**config.mk**
```make
export PLATFORM = asap7
export DESIGN_NAME = drink_reminder_ctrl_flat
export DESIGN_NICKNAME = d
export VERILOG_FILES = /design/src/rtl/drink_pkg.sv /design/src/rtl/drink_reminder_ctrl_if.sv /design/src/rtl/tick_gen.sv /design/src/rtl/drink_reminder_ctrl.sv /design/src/flat_wrapper.sv
export SDC_FILE = /design/constraint.sdc
export NUM_CORES = 1
export LEC_CHECK = 0
export ABC_AREA = 1
export BUFFER_PORTS_ARGS = -buffer_cell BUFx4_ASAP7_75t_R
export CAP_MARGIN = 25
export CORE_AREA = 1.2 1.2 12.3 12.5
export CORNER = BC
export CTS_CLUSTER_DIAMETER = 40
export DETAILED_ROUTE_END_ITERATION = 7
export DIE_AREA = 0 0 13.5 13.7
export GPL_TIMING_DRIVEN = 0
export PLACE_DENSITY = 0.57
export SYNTH_ARGS = -nofsm -noshare
export SYNTH_HDL_FRONTEND = slang
export SYNTH_SLANG_ARGS = --single-unit
```
**constraint.sdc**
```tcl
# times in ps, capacitances in fF
create_clock -name clk -period 310 [get_ports clk]
set_input_delay 62 -clock clk [delete_from_list [all_inputs] [get_ports clk]]
set_output_delay 62 -clock clk [all_outputs]
set_load 0.5 [all_outputs]
```
**src/rtl/drink_pkg.sv**
```systemverilog
// ---------------------------------------------------------------------------
// drink_pkg
// Shared types and widths for the drink reminder controller.
//   state_e   : FSM state; the encoding is what drives the debug/LED pins
//   LEVEL_W   : width of the debounced water level from the level checker
//   MISS_W    : width of the saturating missed-alert counter
//   max3      : helper used to size the shared phase timer
// ---------------------------------------------------------------------------
package drink_pkg;

   localparam int LEVEL_W = 4;
   localparam int MISS_W  = 4;

   typedef enum logic [1:0] {
      ST_WAIT   = 2'd0,
      ST_ALERT  = 2'd1,
      ST_SNOOZE = 2'd2,
      ST_EMPTY  = 2'd3
   } state_e;

   // Largest of three tick counts; the one timer is shared by all phases,
   // so it has to be wide enough for the longest of them.
   function automatic int max3(input int a, input int b, input int c);
      int m;
      m = (a > b) ? a : b;
      return (m > c) ? m : c;
   endfunction

endpackage

```
**src/rtl/drink_reminder_ctrl_if.sv**
```systemverilog
// ---------------------------------------------------------------------------
// drink_reminder_ctrl_if
// Bundles the level-checker input and the buzzer/LED outputs of the
// reminder controller.
//   water_level : debounced level, 0 = empty, 15 = full
//   ack         : one-cycle user acknowledge, already in the clk domain
//   buzzer      : high while alerting
//   refill_led  : high while the bottle is empty
//   state       : raw FSM state for debug LEDs
//   miss_count  : alerts since the last drink, saturating
// master = level checker / GPIO side, slave = the controller.
// ---------------------------------------------------------------------------
interface drink_reminder_ctrl_if;
   import drink_pkg::*;

   logic [LEVEL_W-1:0] water_level;
   logic               ack;
   logic               buzzer;
   logic               refill_led;
   logic [1:0]         state;
   logic [MISS_W-1:0]  miss_count;

   modport master (
      output water_level, ack,
      input  buzzer, refill_led, state, miss_count
   );

   modport slave (
      input  water_level, ack,
      output buzzer, refill_led, state, miss_count
   );

endinterface

```
**src/rtl/tick_gen.sv**
```systemverilog
// ---------------------------------------------------------------------------
// tick_gen
// Free-running prescaler that produces the timing tick of the reminder.
//   clk   : system clock
//   reset : asynchronous, active-low
//   tick  : one-cycle pulse every TICK_DIV clk cycles
// The counter is never restarted by drinks, so the first tick after a
// drink may cover only part of a tick period.
// ---------------------------------------------------------------------------
module tick_gen #(
   parameter int TICK_DIV = 50_000_000
) (
   input  logic clk,
   input  logic reset,
   output logic tick
);

   localparam int CNT_W = (TICK_DIV > 1) ? $clog2(TICK_DIV) : 1;
   localparam logic [CNT_W-1:0] CNT_LAST = CNT_W'(TICK_DIV - 1);

   logic [CNT_W-1:0] count;

   // Count 0..TICK_DIV-1 and wrap; the tick is decoded from the register
   // so it is a clean, glitch-free single-cycle pulse.
   always_ff @(posedge clk or negedge reset) begin
      if (!reset) begin
         count <= '0;
      end else if (count == CNT_LAST) begin
         count <= '0;
      end else begin
         count <= count + 1'b1;
      end
   end

   assign tick = (count == CNT_LAST);

endmodule

```
**src/rtl/drink_reminder_ctrl.sv**
```systemverilog
// ---------------------------------------------------------------------------
// drink_reminder_ctrl
// Reminder scheduler for the water bottle. Watches the debounced level for
// drinks (level drop), refills (level rise) and empty, times the interval
// since the last drink and sequences the buzzer through alert/snooze.
//   clk   : system clock
//   reset : asynchronous, active-low; clears all state while low
//   bus   : slave side of drink_reminder_ctrl_if
//             in  water_level, ack
//             out buzzer, refill_led, state, miss_count
// All outputs come straight from registers; there is no combinational
// path from water_level or ack to any output.
// ---------------------------------------------------------------------------
module drink_reminder_ctrl
   import drink_pkg::*;
#(
   parameter int TICK_DIV     = 50_000_000,
   parameter int REMIND_TICKS = 1800,
   parameter int ALERT_TICKS  = 10,
   parameter int SNOOZE_TICKS = 300,
   parameter int MIN_DROP     = 1
) (
   input  logic                  clk,
   input  logic                  reset,
   drink_reminder_ctrl_if.slave  bus
);

   localparam int MAX_TICKS = max3(REMIND_TICKS, ALERT_TICKS, SNOOZE_TICKS);
   localparam int TIMER_W   = (MAX_TICKS > 1) ? $clog2(MAX_TICKS) : 1;

   localparam logic [TIMER_W-1:0] REMIND_LAST = TIMER_W'(REMIND_TICKS - 1);
   localparam logic [TIMER_W-1:0] ALERT_LAST  = TIMER_W'(ALERT_TICKS - 1);
   localparam logic [TIMER_W-1:0] SNOOZE_LAST = TIMER_W'(SNOOZE_TICKS - 1);
   localparam logic [LEVEL_W:0]   DROP_V      = (LEVEL_W + 1)'(MIN_DROP);

   state_e             state_q, state_d;
   logic [TIMER_W-1:0] timer_q, timer_d;
   logic [LEVEL_W-1:0] ref_q, ref_d;
   logic [MISS_W-1:0]  miss_q, miss_d;

   logic tick;
   logic level_empty;
   logic drink;
   logic refill;

   function automatic logic [MISS_W-1:0] sat_inc(input logic [MISS_W-1:0] v);
      return (v == '1) ? v : v + 1'b1;
   endfunction

   tick_gen #(
      .TICK_DIV (TICK_DIV)
   ) u_tick_gen (
      .clk   (clk),
      .reset (reset),
      .tick  (tick)
   );

   // The drink compare is done one bit wider so level + MIN_DROP cannot
   // wrap past 15 and fake a drink on a full bottle.
   assign level_empty = (bus.water_level == '0);
   assign drink       = !level_empty &&
                        (({1'b0, bus.water_level} + DROP_V) <= {1'b0, ref_q});
   assign refill      = (bus.water_level > ref_q);

   // Registered state: FSM, shared phase timer, accepted level and the
   // missed-alert counter all update together on the clock edge.
   always_ff @(posedge clk or negedge reset) begin
      if (!reset) begin
         state_q <= ST_WAIT;
         timer_q <= '0;
         ref_q   <= '0;
         miss_q  <= '0;
      end else begin
         state_q <= state_d;
         timer_q <= timer_d;
         ref_q   <= ref_d;
         miss_q  <= miss_d;
      end
   end

   // Next-state logic. Priority is empty, then drink (leaving EMPTY is
   // handled the same way as a drink), then ack, then the tick-driven
   // timer. A refill only moves the reference level and leaves the
   // running interval alone, so topping up does not postpone an alert.
   always_comb begin
      state_d = state_q;
      timer_d = timer_q;
      ref_d   = ref_q;
      miss_d  = miss_q;

      if (level_empty) begin
         state_d = ST_EMPTY;
         timer_d = '0;
      end else if ((state_q == ST_EMPTY) || drink) begin
         state_d = ST_WAIT;
         timer_d = '0;
         miss_d  = '0;
         ref_d   = bus.water_level;
      end else begin
         if (refill) begin
            ref_d = bus.water_level;
         end

         case (state_q)
            ST_WAIT: begin
               if (tick) begin
                  if (timer_q == REMIND_LAST) begin
                     state_d = ST_ALERT;
                     timer_d = '0;
                     miss_d  = sat_inc(miss_q);
                  end else begin
                     timer_d = timer_q + 1'b1;
                  end
               end
            end

            ST_ALERT: begin
               if (bus.ack) begin
                  state_d = ST_SNOOZE;
                  timer_d = '0;
               end else if (tick) begin
                  if (timer_q == ALERT_LAST) begin
                     state_d = ST_SNOOZE;
                     timer_d = '0;
                  end else begin
                     timer_d = timer_q + 1'b1;
                  end
               end
            end

            ST_SNOOZE: begin
               if (tick) begin
                  if (timer_q == SNOOZE_LAST) begin
                     state_d = ST_ALERT;
                     timer_d = '0;
                     miss_d  = sat_inc(miss_q);
                  end else begin
                     timer_d = timer_q + 1'b1;
                  end
               end
            end

            default: begin
            end
         endcase
      end
   end

   assign bus.buzzer     = (state_q == ST_ALERT);
   assign bus.refill_led = (state_q == ST_EMPTY);
   assign bus.state      = state_q;
   assign bus.miss_count = miss_q;

endmodule

```
**src/flat_wrapper.sv**
```systemverilog
// flat-port wrapper written by rule: the top's interface ports become plain ports
module drink_reminder_ctrl_flat import drink_pkg::*;
#(
   parameter int TICK_DIV     = 50_000_000,
   parameter int REMIND_TICKS = 1800,
   parameter int ALERT_TICKS  = 10,
   parameter int SNOOZE_TICKS = 300,
   parameter int MIN_DROP     = 1
)
  (clk, reset, bus_water_level, bus_ack, bus_buzzer, bus_refill_led, bus_state, bus_miss_count);
  drink_reminder_ctrl_if bus_i ();
  input  logic clk;
  input  logic reset;
  input wire logic [$bits(bus_i.water_level)-1:0] bus_water_level;
  input wire logic [$bits(bus_i.ack)-1:0] bus_ack;
  output wire logic [$bits(bus_i.buzzer)-1:0] bus_buzzer;
  output wire logic [$bits(bus_i.refill_led)-1:0] bus_refill_led;
  output wire logic [$bits(bus_i.state)-1:0] bus_state;
  output wire logic [$bits(bus_i.miss_count)-1:0] bus_miss_count;
  assign bus_i.water_level = bus_water_level;
  assign bus_i.ack = bus_ack;
  assign bus_buzzer = bus_i.buzzer;
  assign bus_refill_led = bus_i.refill_led;
  assign bus_state = bus_i.state;
  assign bus_miss_count = bus_i.miss_count;
  drink_reminder_ctrl #(.TICK_DIV(TICK_DIV), .REMIND_TICKS(REMIND_TICKS), .ALERT_TICKS(ALERT_TICKS), .SNOOZE_TICKS(SNOOZE_TICKS), .MIN_DROP(MIN_DROP)) u_core (.clk(clk), .reset(reset), .bus(bus_i));
endmodule
```
==> results.yml, run 1 <==
status:
  status: "finished, final reports clean"
detailed_routing:
  wirelength_m2_um: 387
  drtPass1Iterations: 3
  wl_m3_um: 369
  routed_wl_um: 825
  via_per_inst: 6.086
  antenna_left: 0
  dr_total_vias: 3183
  wire_per_inst_um: 1.577
  drcViolationCount: 0
  m4_length_um: 52
  drt-initial-drc-count: 51
global_route:
  grt_overflow_total: 0
  grt_pass1_wl_um: 1394
  grt_max_degree: 48
  grt_use_total: 0.05674
  grt_pass1_vias: 2989
critical_path:
  cp_max_fo: 9
  crit_family: "simple AND/OR/NAND/NOR gates"
  crit_type: "reg -> reg"
  ff2ff_path_depth: 8
  path_buf_inv: 1
  cp_cell_sequence: "NOR2x1 -> AND2x2 -> NAND2x1 -> OAI21x1 -> INVx1 -> NOR2x1 -> OAI21x1 -> AND3x1"
  start_kind: "flop"
  crit_arrival_ps: 280
  r2r_start: "u_core.timer_q[0]$_DFFE_PN0P_"
  critPathMaxStageDelay_ps: 59
  slowest_stage: "DFFASRHQNx1"
  r2r_slack_ps: 61
  reg2reg_to: "u_core.timer_q[7]$_DFFE_PN0P_"
  worstPathRequired_ps: 341
  end_kind: "flop"
yosys:
  ys_ff_latch: 47
  yosys_warnings: 1
  avgSynthCellArea_um2: 0.1281
  syn_area_um2: 47.78
  ys_types: 29
  synth_ff_type: "DFFASRHQNx1"
  synth_cells: 373
  synthArstFlopShare: 1.000
  seq_area_frac_synth: 0.3729
placed_design:
  dpl.hpwl_um: 648.1
  portBuffers: 14
  place_area_um2: 53.61
  preCtsSetupSlack_ps: 39.09
  gp_congestion: 0.5597
timing:
  tightest_slew_ps: 90.77
  hold_viol: 0
  min_period_ps: 248.7
  fmax_mhz: 4021
  setup_tns_ps: 0
  rsz0062_at_grt: "no"
  fin_skew_ps: 3.974
  drv_slew: 0
  timing.final.crit_share: 0.8021
  slew_headroom: 0.7163
  layout_setup_ws_ps: 61.34
  setup_viol: 0
die:
  num_rows: 41
  die_w_um: 13.50
  die_h_um: 13.70
  die-area_um2: 185.0
  start_util: 0.3918
  boundaryPins: 15
  core_area_um2: 121.9
final_layout:
  final_common_cell: "NAND2x1"
  n_antenna_cell: 0
  design_area_um2: 54.51
  mostFrequentLayoutCells: "56 x NAND2x1, 53 x INVx1, 49 x NOR2x1"
  final_nets: 447
  syn_to_final_growth_pct: 14.10
  drive_gt1_frac: 0.1859
clocking:
  cts_sinks: 47
  ctsHoldBuffers: 0
  post-cts-setup-buffers: 0
  cts_tree: "built"
  clk-insertion-delay-late_ps: 45
  cts.clk_slew.worst_paths_ps: 22
  cts_buffers: 5
  cts_resized: 0
  htree_levels: 2
  clockBufferDepth: 2
  root_buffer: "BUFx4"
worst_hold_path:
  worstHoldPathType: "in -> async"
power:
  p_per_area_nw_per_um2: 12400
  leakage_nw: 26.95
  vdd_drop_max_mv: 4.999
run:
  max_cap_viol_count: 0
layer usage:
metal,vias up,GRT usage,part of all wire
M6,0,0,0
M3,105,0.1029,0.45
M7,-,0,0
M4,12,0.01531,0.063
M5,0,0.01419,0.019
M1,1272,-,-
M2,1794,0.1465,0.47
report_power, final:
group	switching (W)	internal (W)
combinational	0.000207	0.000132
clock	0.0000761	0.0000667
sequential	0.0000192	0.000174
total	0.000303	0.000373
cell usage after synthesis, types with 3 or more instances:
cell type,number,share of area
AO21x1,14,0.026
NOR2x1,49,0.090
INVx2,3,0.0037
OA21x2,3,0.0064
AOI21x1,14,0.034
INVx1,53,0.049
AND3x1,30,0.055
AND4x1,4,0.0085
OAI21x1,26,0.063
OR4x1,3,0.0064
NAND3x1,9,0.030
NAND2x1,56,0.10
DFFASRHQNx1,47,0.37
NOR2x2,3,0.0092
XOR2x2,15,0.050
AOI211x1,3,0.011
AND2x2,24,0.044
cells by family (layout without fill, tap and decap cells):
logic type	after synthesis	count (layout)	share of synthesized area
AND/OR/NAND/NOR	187	187	0.3677
AO/OA/AOI/OAI	61	61	0.1431
buffers and inverters	60	82	0.05829
flip-flops	47	47	0.3729
XOR/XNOR	17	17	0.05706
other	1	47	0.0009155
how the worst max path moves through the flow:
stage	startpoint	endpoint	slack (ps)	cells after the start
after floorplan	bus_water_level[3]	u_core.timer_q[1]$_DFFE_PN0P_	85	7
after global placement	bus_water_level[3]	u_core.timer_q[7]$_DFFE_PN0P_	40	8
after detailed placement	bus_water_level[3]	u_core.timer_q[4]$_DFFE_PN0P_	39	8
after CTS	u_core.ref_q[3]$_DFFE_PN0P_	u_core.timer_q[7]$_DFFE_PN0P_	61	7
after global routing	u_core.u_tick_gen.count[0]$_DFF_PN0_	u_core.timer_q[10]$_DFFE_PN0P_	49	10
final	u_core.timer_q[0]$_DFFE_PN0P_	u_core.timer_q[7]$_DFFE_PN0P_	61	8
registers in the layout, summed over array words and instances (netlist names):
name	flops
u_core.ref_q	4
u_core.bus.state	2
u_core.bus.miss_count	4
u_core.timer_q	11
u_core.u_tick_gen.count	26
metrics by stage:
| stage | cells | power, W | utilization | hold slack, ps |
|---|---|---|---|---|
| 2_1_floorplan | 419 | 0.0004749 | - | 36.93 |
| 3_3_place_gp | 515 | 0.0005375 | 0.4396 | 37.93 |
| 3_5_place_dp | 515 | 0.0005397 | 0.4396 | 38.06 |
| 4_1_cts | 523 | 0.0006837 | 0.4470 | 31.05 |
| 5_1_grt | 523 | 0.0007071 | 0.4470 | 28.87 |
| 6_report | 523 | 0.0006758 | 0.4470 | 29.10 |
cell type report:
| class | count | area (um2) |
|---|---|---|
| buffer | 2 | 0.1458 |
| clock buffer | 7 | 0.8165 |
| fill | 687 | 67.43 |
| timing repair buffer | 14 | 1.429 |
| sequential | 47 | 17.82 |
| inverter | 58 | 2.639 |
| clock inverter | 1 | 0.08748 |
| tie | 47 | 2.056 |
| multi-input combinational | 265 | 27.13 |
| tap | 82 | 2.391 |
Power figures use the tool's default switching activity.
==> inputs of run 2 (changes only) <==
--- a/config.mk
+++ b/config.mk
@@ -5,14 +5,14 @@
 export SDC_FILE = /design/constraint.sdc
 export NUM_CORES = 1
 export LEC_CHECK = 0
-export ABC_AREA = 1
+export ABC_AREA = 0
 export BUFFER_PORTS_ARGS = -buffer_cell BUFx4_ASAP7_75t_R
 export CAP_MARGIN = 25
-export CORE_AREA = 1.2 1.2 12.3 12.5
+export CORE_AREA = 1.2 1.2 11.2 11.4
 export CORNER = BC
 export CTS_CLUSTER_DIAMETER = 40
 export DETAILED_ROUTE_END_ITERATION = 7
-export DIE_AREA = 0 0 13.5 13.7
+export DIE_AREA = 0 0 12.4 12.6
 export GPL_TIMING_DRIVEN = 0
 export PLACE_DENSITY = 0.57
 export SYNTH_ARGS = -nofsm -noshare
==> constraint.sdc (replaced) <==
# times in ps, capacitances in fF
create_clock -name clk -period 260 [get_ports clk]
set_input_delay 52 -clock clk [delete_from_list [all_inputs] [get_ports clk]]
set_output_delay 52 -clock clk [all_outputs]
set_load 0.5 [all_outputs]
==> run 2 against run 1 <==
Net effect: sequential power is 11% higher; first-iteration DRC count decreased by 39%; routed wire length shrank 21%; highest routed layer unchanged; synthesized area down 19%; fmax down 2.2%; sequential share of layout area up 5.7 points; global-route usage decreased by 0.41 points; setup slack lost 56 ps; combinational power decreased by 11%; worst hold slack worse by 10 ps; non-clock buffer count up 18.
==> results.yml, run 2 <==
placed_design:
  preCtsSetupSlack_ps: -10.84
  gp_congestion: 0.5170
  post-place-cells: 393
  dpl.hpwl_um: 458.6
  portBuffers: 14
yosys:
  yosys.cell_count.top_type: "DFFASRHQNx1"
  synth_cells: 259
  avgSynthCellArea_um2: 0.1496
  ys_types: 36
  yosys_warnings: 1
  synth_area_leaders: "DFFASRHQNx1 46%, XOR2x2 6.2%, OAI21x1 5.4%"
  synthArstFlopShare: 1.000
  ys_ff_latch: 47
  yosysTopAreaCell: "DFFASRHQNx1"
  synth_top_area_frac: 0.4597
  synth_ff_type: "DFFASRHQNx1"
  synth_commonest_cells: "47 x DFFASRHQNx1, 24 x INVx1, 22 x OR3x1, 18 x AND2x2, 18 x OAI21x1"
  syn_area_um2: 38.75
  seq_area_frac_synth: 0.4597
critical_path:
  reg2reg_to: "u_core.timer_q[6]$_DFFE_PN0P_"
  start_kind: "flop"
  worstSetupStartpoint: "u_core.u_tick_gen.count[4]$_DFF_PN0_"
  end_kind: "flop"
  crit_arrival_ps: 289
  crit_type: "reg -> reg"
  r2r_start: "u_core.u_tick_gen.count[4]$_DFF_PN0_"
  ff2ff_path_depth: 8
  cp_max_fo: 10
  crit_end: "u_core.timer_q[6]$_DFFE_PN0P_"
  r2r_slack_ps: 6
  worstPathRequired_ps: 294
timing:
  slew_headroom: 0.7234
  fin_skew_ps: 4.880
  setup_viol: 0
  timing.final.crit_share: 0.9780
  tightest_slew_ps: 88.51
  hold_viol: 0
  drv_slew: 0
  rsz0062_at_grt: "no"
  layout_setup_ws_ps: 5.708
  fmax_mhz: 3932
  min_period_ps: 254.3
worst_hold_path:
  worstHoldPathType: "in -> async"
final_layout:
  stdcell_count: 414
  drive_gt1_frac: 0.3294
  top_regs: "u_core.u_tick_gen.count: 26 flops, u_core.timer_q: 11 flops"
  final_core_util: 0.4671
  regMostFlops: "u_core.u_tick_gen.count"
  syn_to_final_growth_pct: 19.64
  n_antenna_cell: 0
  largest_reg_flops: 26
  final_nets: 346
  mostFrequentLayoutCells: "47 x DFFASRHQNx1, 47 x TIEHIx1, 24 x INVx1"
clocking:
  clk-insertion-delay-late_ps: 44
  cts_buffers: 5
  htree_levels: 2
  cts_tree: "built"
  clockBufferDepth: 2
  cts_sinks: 47
  root_buffer: "BUFx2"
  cts.clk_slew.worst_paths_ps: 34
  ctsHoldBuffers: 0
detailed_routing:
  drt-initial-drc-count: 31
  antenna_left: 0
  routed_wl_um: 651
  dr_total_vias: 2548
  drcViolationCount: 0
  wire_per_inst_um: 1.572
  via_per_inst: 6.155
  drtPass1Iterations: 3
die:
  die_h_um: 12.60
  core_area_um2: 99.26
  die_w_um: 12.40
  die-area_um2: 156.2
  start_util: 0.3904
  num_rows: 37
  boundaryPins: 15
global_route:
  grt_max_degree: 48
  grt_pass1_vias: 2418
  grt_use_total: 0.05261
  grt_overflow_total: 0
  grt_pass1_wl_um: 1092
power:
  leakage_nw: 23.61
  vdd_drop_max_mv: 4.792
  total_power_w: 0.0006659
  p_per_area_nw_per_um2: 14360
run:
  max_cap_viol_count: 0
status:
  status: "finished, final reports clean"
run 2: report_power, final:
group | internal, W | switching [W] | total [W] | leakage, nW
combinational | 0.000165 | 0.000139 | 0.000304 | 18.2
sequential | 0.000197 | 0.0000184 | 0.000215 | 4.92
clock | 0.0000501 | 0.0000964 | 0.000146 | 0.516
total | 0.000412 | 0.000254 | 0.000666 | 23.6
run 2: worst min path at each step:
stage	slack (ps)	cells past startpoint	start	end
2_1_floorplan	35	0	reset	u_core.bus.miss_count[0]$_DFFE_PN0P_
3_3_place_gp	46	0	u_core.u_tick_gen.count[0]$_DFF_PN0_	u_core.u_tick_gen.count[0]$_DFF_PN0_
3_5_place_dp	47	0	u_core.u_tick_gen.count[0]$_DFF_PN0_	u_core.u_tick_gen.count[0]$_DFF_PN0_
4_1_cts	19	1	reset	u_core.u_tick_gen.count[12]$_DFF_PN0_
5_1_grt	15	1	reset	u_core.u_tick_gen.count[12]$_DFF_PN0_
6_report	19	1	reset	u_core.u_tick_gen.count[13]$_DFF_PN0_
run 2: timing repair:
item,in CTS,in global routing
endpoints found under the setup margin,12,7
setup buffers,4,9
pin swaps,0,4
cloned,0,0
gates resized for setup,0,1
run 2: critical path, stage by stage, from the launching register on:
cell and delay, ps:
DFFASRHQNx1 48, OR5x1 44, OR3x1 26, BUFx6f 16
OR3x2 31, AO21x1 19, BUFx4f 19, XOR2x2 26
AND2x2 14
run 2: metrics by stage:
step,area (um2),TNS (ps),hold slack (ps)
floorplan,40.77,0,35.10
global placement,44.35,-14.05,46.07
detailed placement,44.35,-22.89,46.58
CTS,45.43,0,19.16
global route,46.36,0,15.38
finish,46.36,0,18.79
run 2: cells by family (layout without fill, tap and decap cells):
logic type / Yosys count / count (layout) / synth area share
flip-flops: 47 / 47 / 0.4597
XOR/XNOR: 17 / 17 / 0.07035
buffers and inverters: 31 / 66 / 0.04289
other: 1 / 47 / 0.001129
AND/OR/NAND/NOR: 100 / 100 / 0.2453
AO/OA/AOI/OAI: 63 / 63 / 0.1806
run 2: metal layers:
metal  vias up  routed length, um  track usage
M7           -                  0            0
M6           0                  0            0
M5           0                 19      0.01850
M4          17                 25      0.01109
M3          69                318       0.1012
M2        1443                287       0.1274
M1        1019                  -            -
run 2: area by class of cell:
type                    instances  area [um2]
repair buffers                 27       2.683
tie cells                      47       2.056
flip-flops and latches         47       17.82
clock inverters                 2      0.1895
plain buffers                   7      0.6415
multi-input cells             180       19.23
well taps                      74       2.158
clock buffers                   6      0.5395
inverters                      24       1.050
fillers                       550       52.90
==> inputs of run 3 (changes only) <==
--- a/config.mk
+++ b/config.mk
@@ -15,6 +15,7 @@
 export DIE_AREA = 0 0 12.4 12.6
 export GPL_TIMING_DRIVEN = 0
 export PLACE_DENSITY = 0.57
+export SETUP_SLACK_MARGIN = 15.0
 export SYNTH_ARGS = -nofsm -noshare
 export SYNTH_HDL_FRONTEND = slang
 export SYNTH_SLANG_ARGS = --single-unit
==> run 3 against run 2 <==
Net effect: routed wire length shrank 0.92%; sequential power is essentially flat; register-to-register slack gained 4 ps; clock skew shrank 0.32 ps; die area is the same; critical path type unchanged; highest routed layer unchanged; global-route usage shrank 0.12 points; largest power group unchanged; core utilization grew 0.53 points; combinational power shrank 2%; fmax grew 1.7%.
==> results.yml, run 3 (synthesized netlist as in run 2, its figures left out) <==
placed_design:
  portBuffers: 14
  dpl.hpwl_um: 468.3
  post-place-cells: 393
  gp_congestion: 0.5163
clocking:
  clk-insertion-delay-late_ps: 42
  cts_sinks: 47
  root_buffer: "BUFx2"
  ctsHoldBuffers: 0
  cts_buffers: 5
  htree_levels: 2
  clockBufferDepth: 2
  cts.clk_slew.worst_paths_ps: 33
  cts_tree: "built"
final_layout:
  top_regs: "u_core.u_tick_gen.count: 26 flops, u_core.timer_q: 11 flops"
  mostFrequentLayoutCells: "47 x DFFASRHQNx1, 47 x TIEHIx1, 24 x INVx1"
  regMostFlops: "u_core.u_tick_gen.count"
  syn_to_final_growth_pct: 20.99
  fillers: 514
  drive_gt1_frac: 0.3420
  largest_reg_flops: 26
  final_nets: 351
  stdcell_count: 419
  n_antenna_cell: 0
detailed_routing:
  antenna_left: 0
  drtPass1Iterations: 2
  wirelength_m2_um: 261
  drcViolationCount: 0
  dr_total_vias: 2604
  drt-initial-drc-count: 42
  wl_m3_um: 338
  via_per_inst: 6.215
  wire_per_inst_um: 1.539
  m4_length_um: 23
  routed_wl_um: 645
die:
  start_util: 0.3904
  num_rows: 37
  core_area_um2: 99.26
  die-area_um2: 156.2
  die_h_um: 12.60
  die_w_um: 12.40
  boundaryPins: 15
status:
  status: "finished, final reports clean"
critical_path:
  end_kind: "flop"
  crit_type: "reg -> reg"
  worstPathRequired_ps: 290
  r2r_start: "u_core.u_tick_gen.count[4]$_DFF_PN0_"
  r2r_slack_ps: 10
  cp_max_fo: 6
  start_kind: "flop"
  crit_arrival_ps: 280
  worstSetupStartpoint: "u_core.u_tick_gen.count[4]$_DFF_PN0_"
timing:
  fin_skew_ps: 4.559
  timing.final.crit_share: 0.9614
  setup_viol: 0
  slew_headroom: 0.6968
  tightest_slew_ps: 97.04
  drv_slew: 0
  hold_viol: 0
  setup_tns_ps: 0
  min_period_ps: 250.0
  fmax_mhz: 4001
  fin_hold_ws_ps: 15.76
  rsz0062_at_grt: "yes"
global_route:
  grt_overflow_total: 0
  grt_pass1_wl_um: 1080
  grt_use_total: 0.05142
  grt_pass1_vias: 2438
  grt_max_degree: 48
power:
  total_power_w: 0.0006656
  p_per_area_nw_per_um2: 14200
  leakage_nw: 24.69
  vdd_drop_max_mv: 4.429
worst_hold_path:
  worstHoldPathType: "in -> async"
run:
  max_cap_viol_count: 0
-- run 3: changes by cell type in the layout (fill, tap and decap cells not counted), sizes merged --
cell	before	now
BUF	40	45
-- run 3: critical path, cell delays in order (launching register included) --
cell and delay (ps):
DFFASRHQNx1 48, OR5x1 42, OR3x1 25, BUFx6f 13
OR3x2 29, AO21x1 23, BUFx6f 17, XOR2x2 24
AND2x2 14
-- run 3: layer usage --
| layer | track usage | vias to the layer above | part of all wire |
|---|---|---|---|
| M7 | 0 | - | 0 |
| M6 | 0 | 0 | 0 |
| M5 | 0.01722 | 0 | 0.033 |
| M4 | 0.01161 | 19 | 0.036 |
| M3 | 0.1060 | 69 | 0.52 |
| M2 | 0.1156 | 1487 | 0.40 |
| M1 | - | 1029 | - |
-- run 3: report_power, final --
group / internal [W] / switching (W) / leakage [nW]
sequential: 0.000197 / 0.0000190 / 4.92
clock: 0.0000583 / 0.0000924 / 0.576
combinational: 0.000160 / 0.000139 / 19.2
-- run 3: layout make-up --
type	count	area, um2	area share
clock buffer	6	0.5978	0.01275
buffer	7	0.6853	0.01461
tap	74	2.158	0.04602
multi-input combinational	180	19.29	0.4114
tie	47	2.056	0.04384
clock inverter	2	0.1750	0.003731
timing repair buffer	32	3.062	0.06530
inverter	24	1.050	0.02239
sequential	47	17.82	0.3800
-- run 3: path summary, 6_finish.rpt --
kind | to | depth (start not counted)
max in group asynchronous | u_core.ref_q[1]$_DFFE_PN0P_ | 1
min in group clk | u_core.ref_q[0]$_DFFE_PN0P_ | 2
max | u_core.timer_q[6]$_DFFE_PN0P_ | 8
min | u_core.u_tick_gen.count[8]$_DFF_PN0_ | 1
min reg2reg | u_core.u_tick_gen.count[0]$_DFF_PN0_ | 1
max reg2reg | u_core.timer_q[6]$_DFFE_PN0P_ | 8
-- run 3: repair_timing --
action                                  CTS  global route
gates resized for setup                   0             1
setup buffers                            14             4
endpoints found under the setup margin   14            16
hold endpoints to repair                  0             0
pin swaps                                 6            14
gates cloned                              1             0
-- run 3: per-stage QoR --
stage                 util  cell area (um2)  worst slack (ps)
floorplan                -            40.84             13.14
global placement    0.4476            44.43            0.6339
detailed placement  0.4476            44.43             1.206
CTS                 0.4690            46.55             6.758
global route        0.4724            46.89            0.8000
finish              0.4724            46.89             10.03
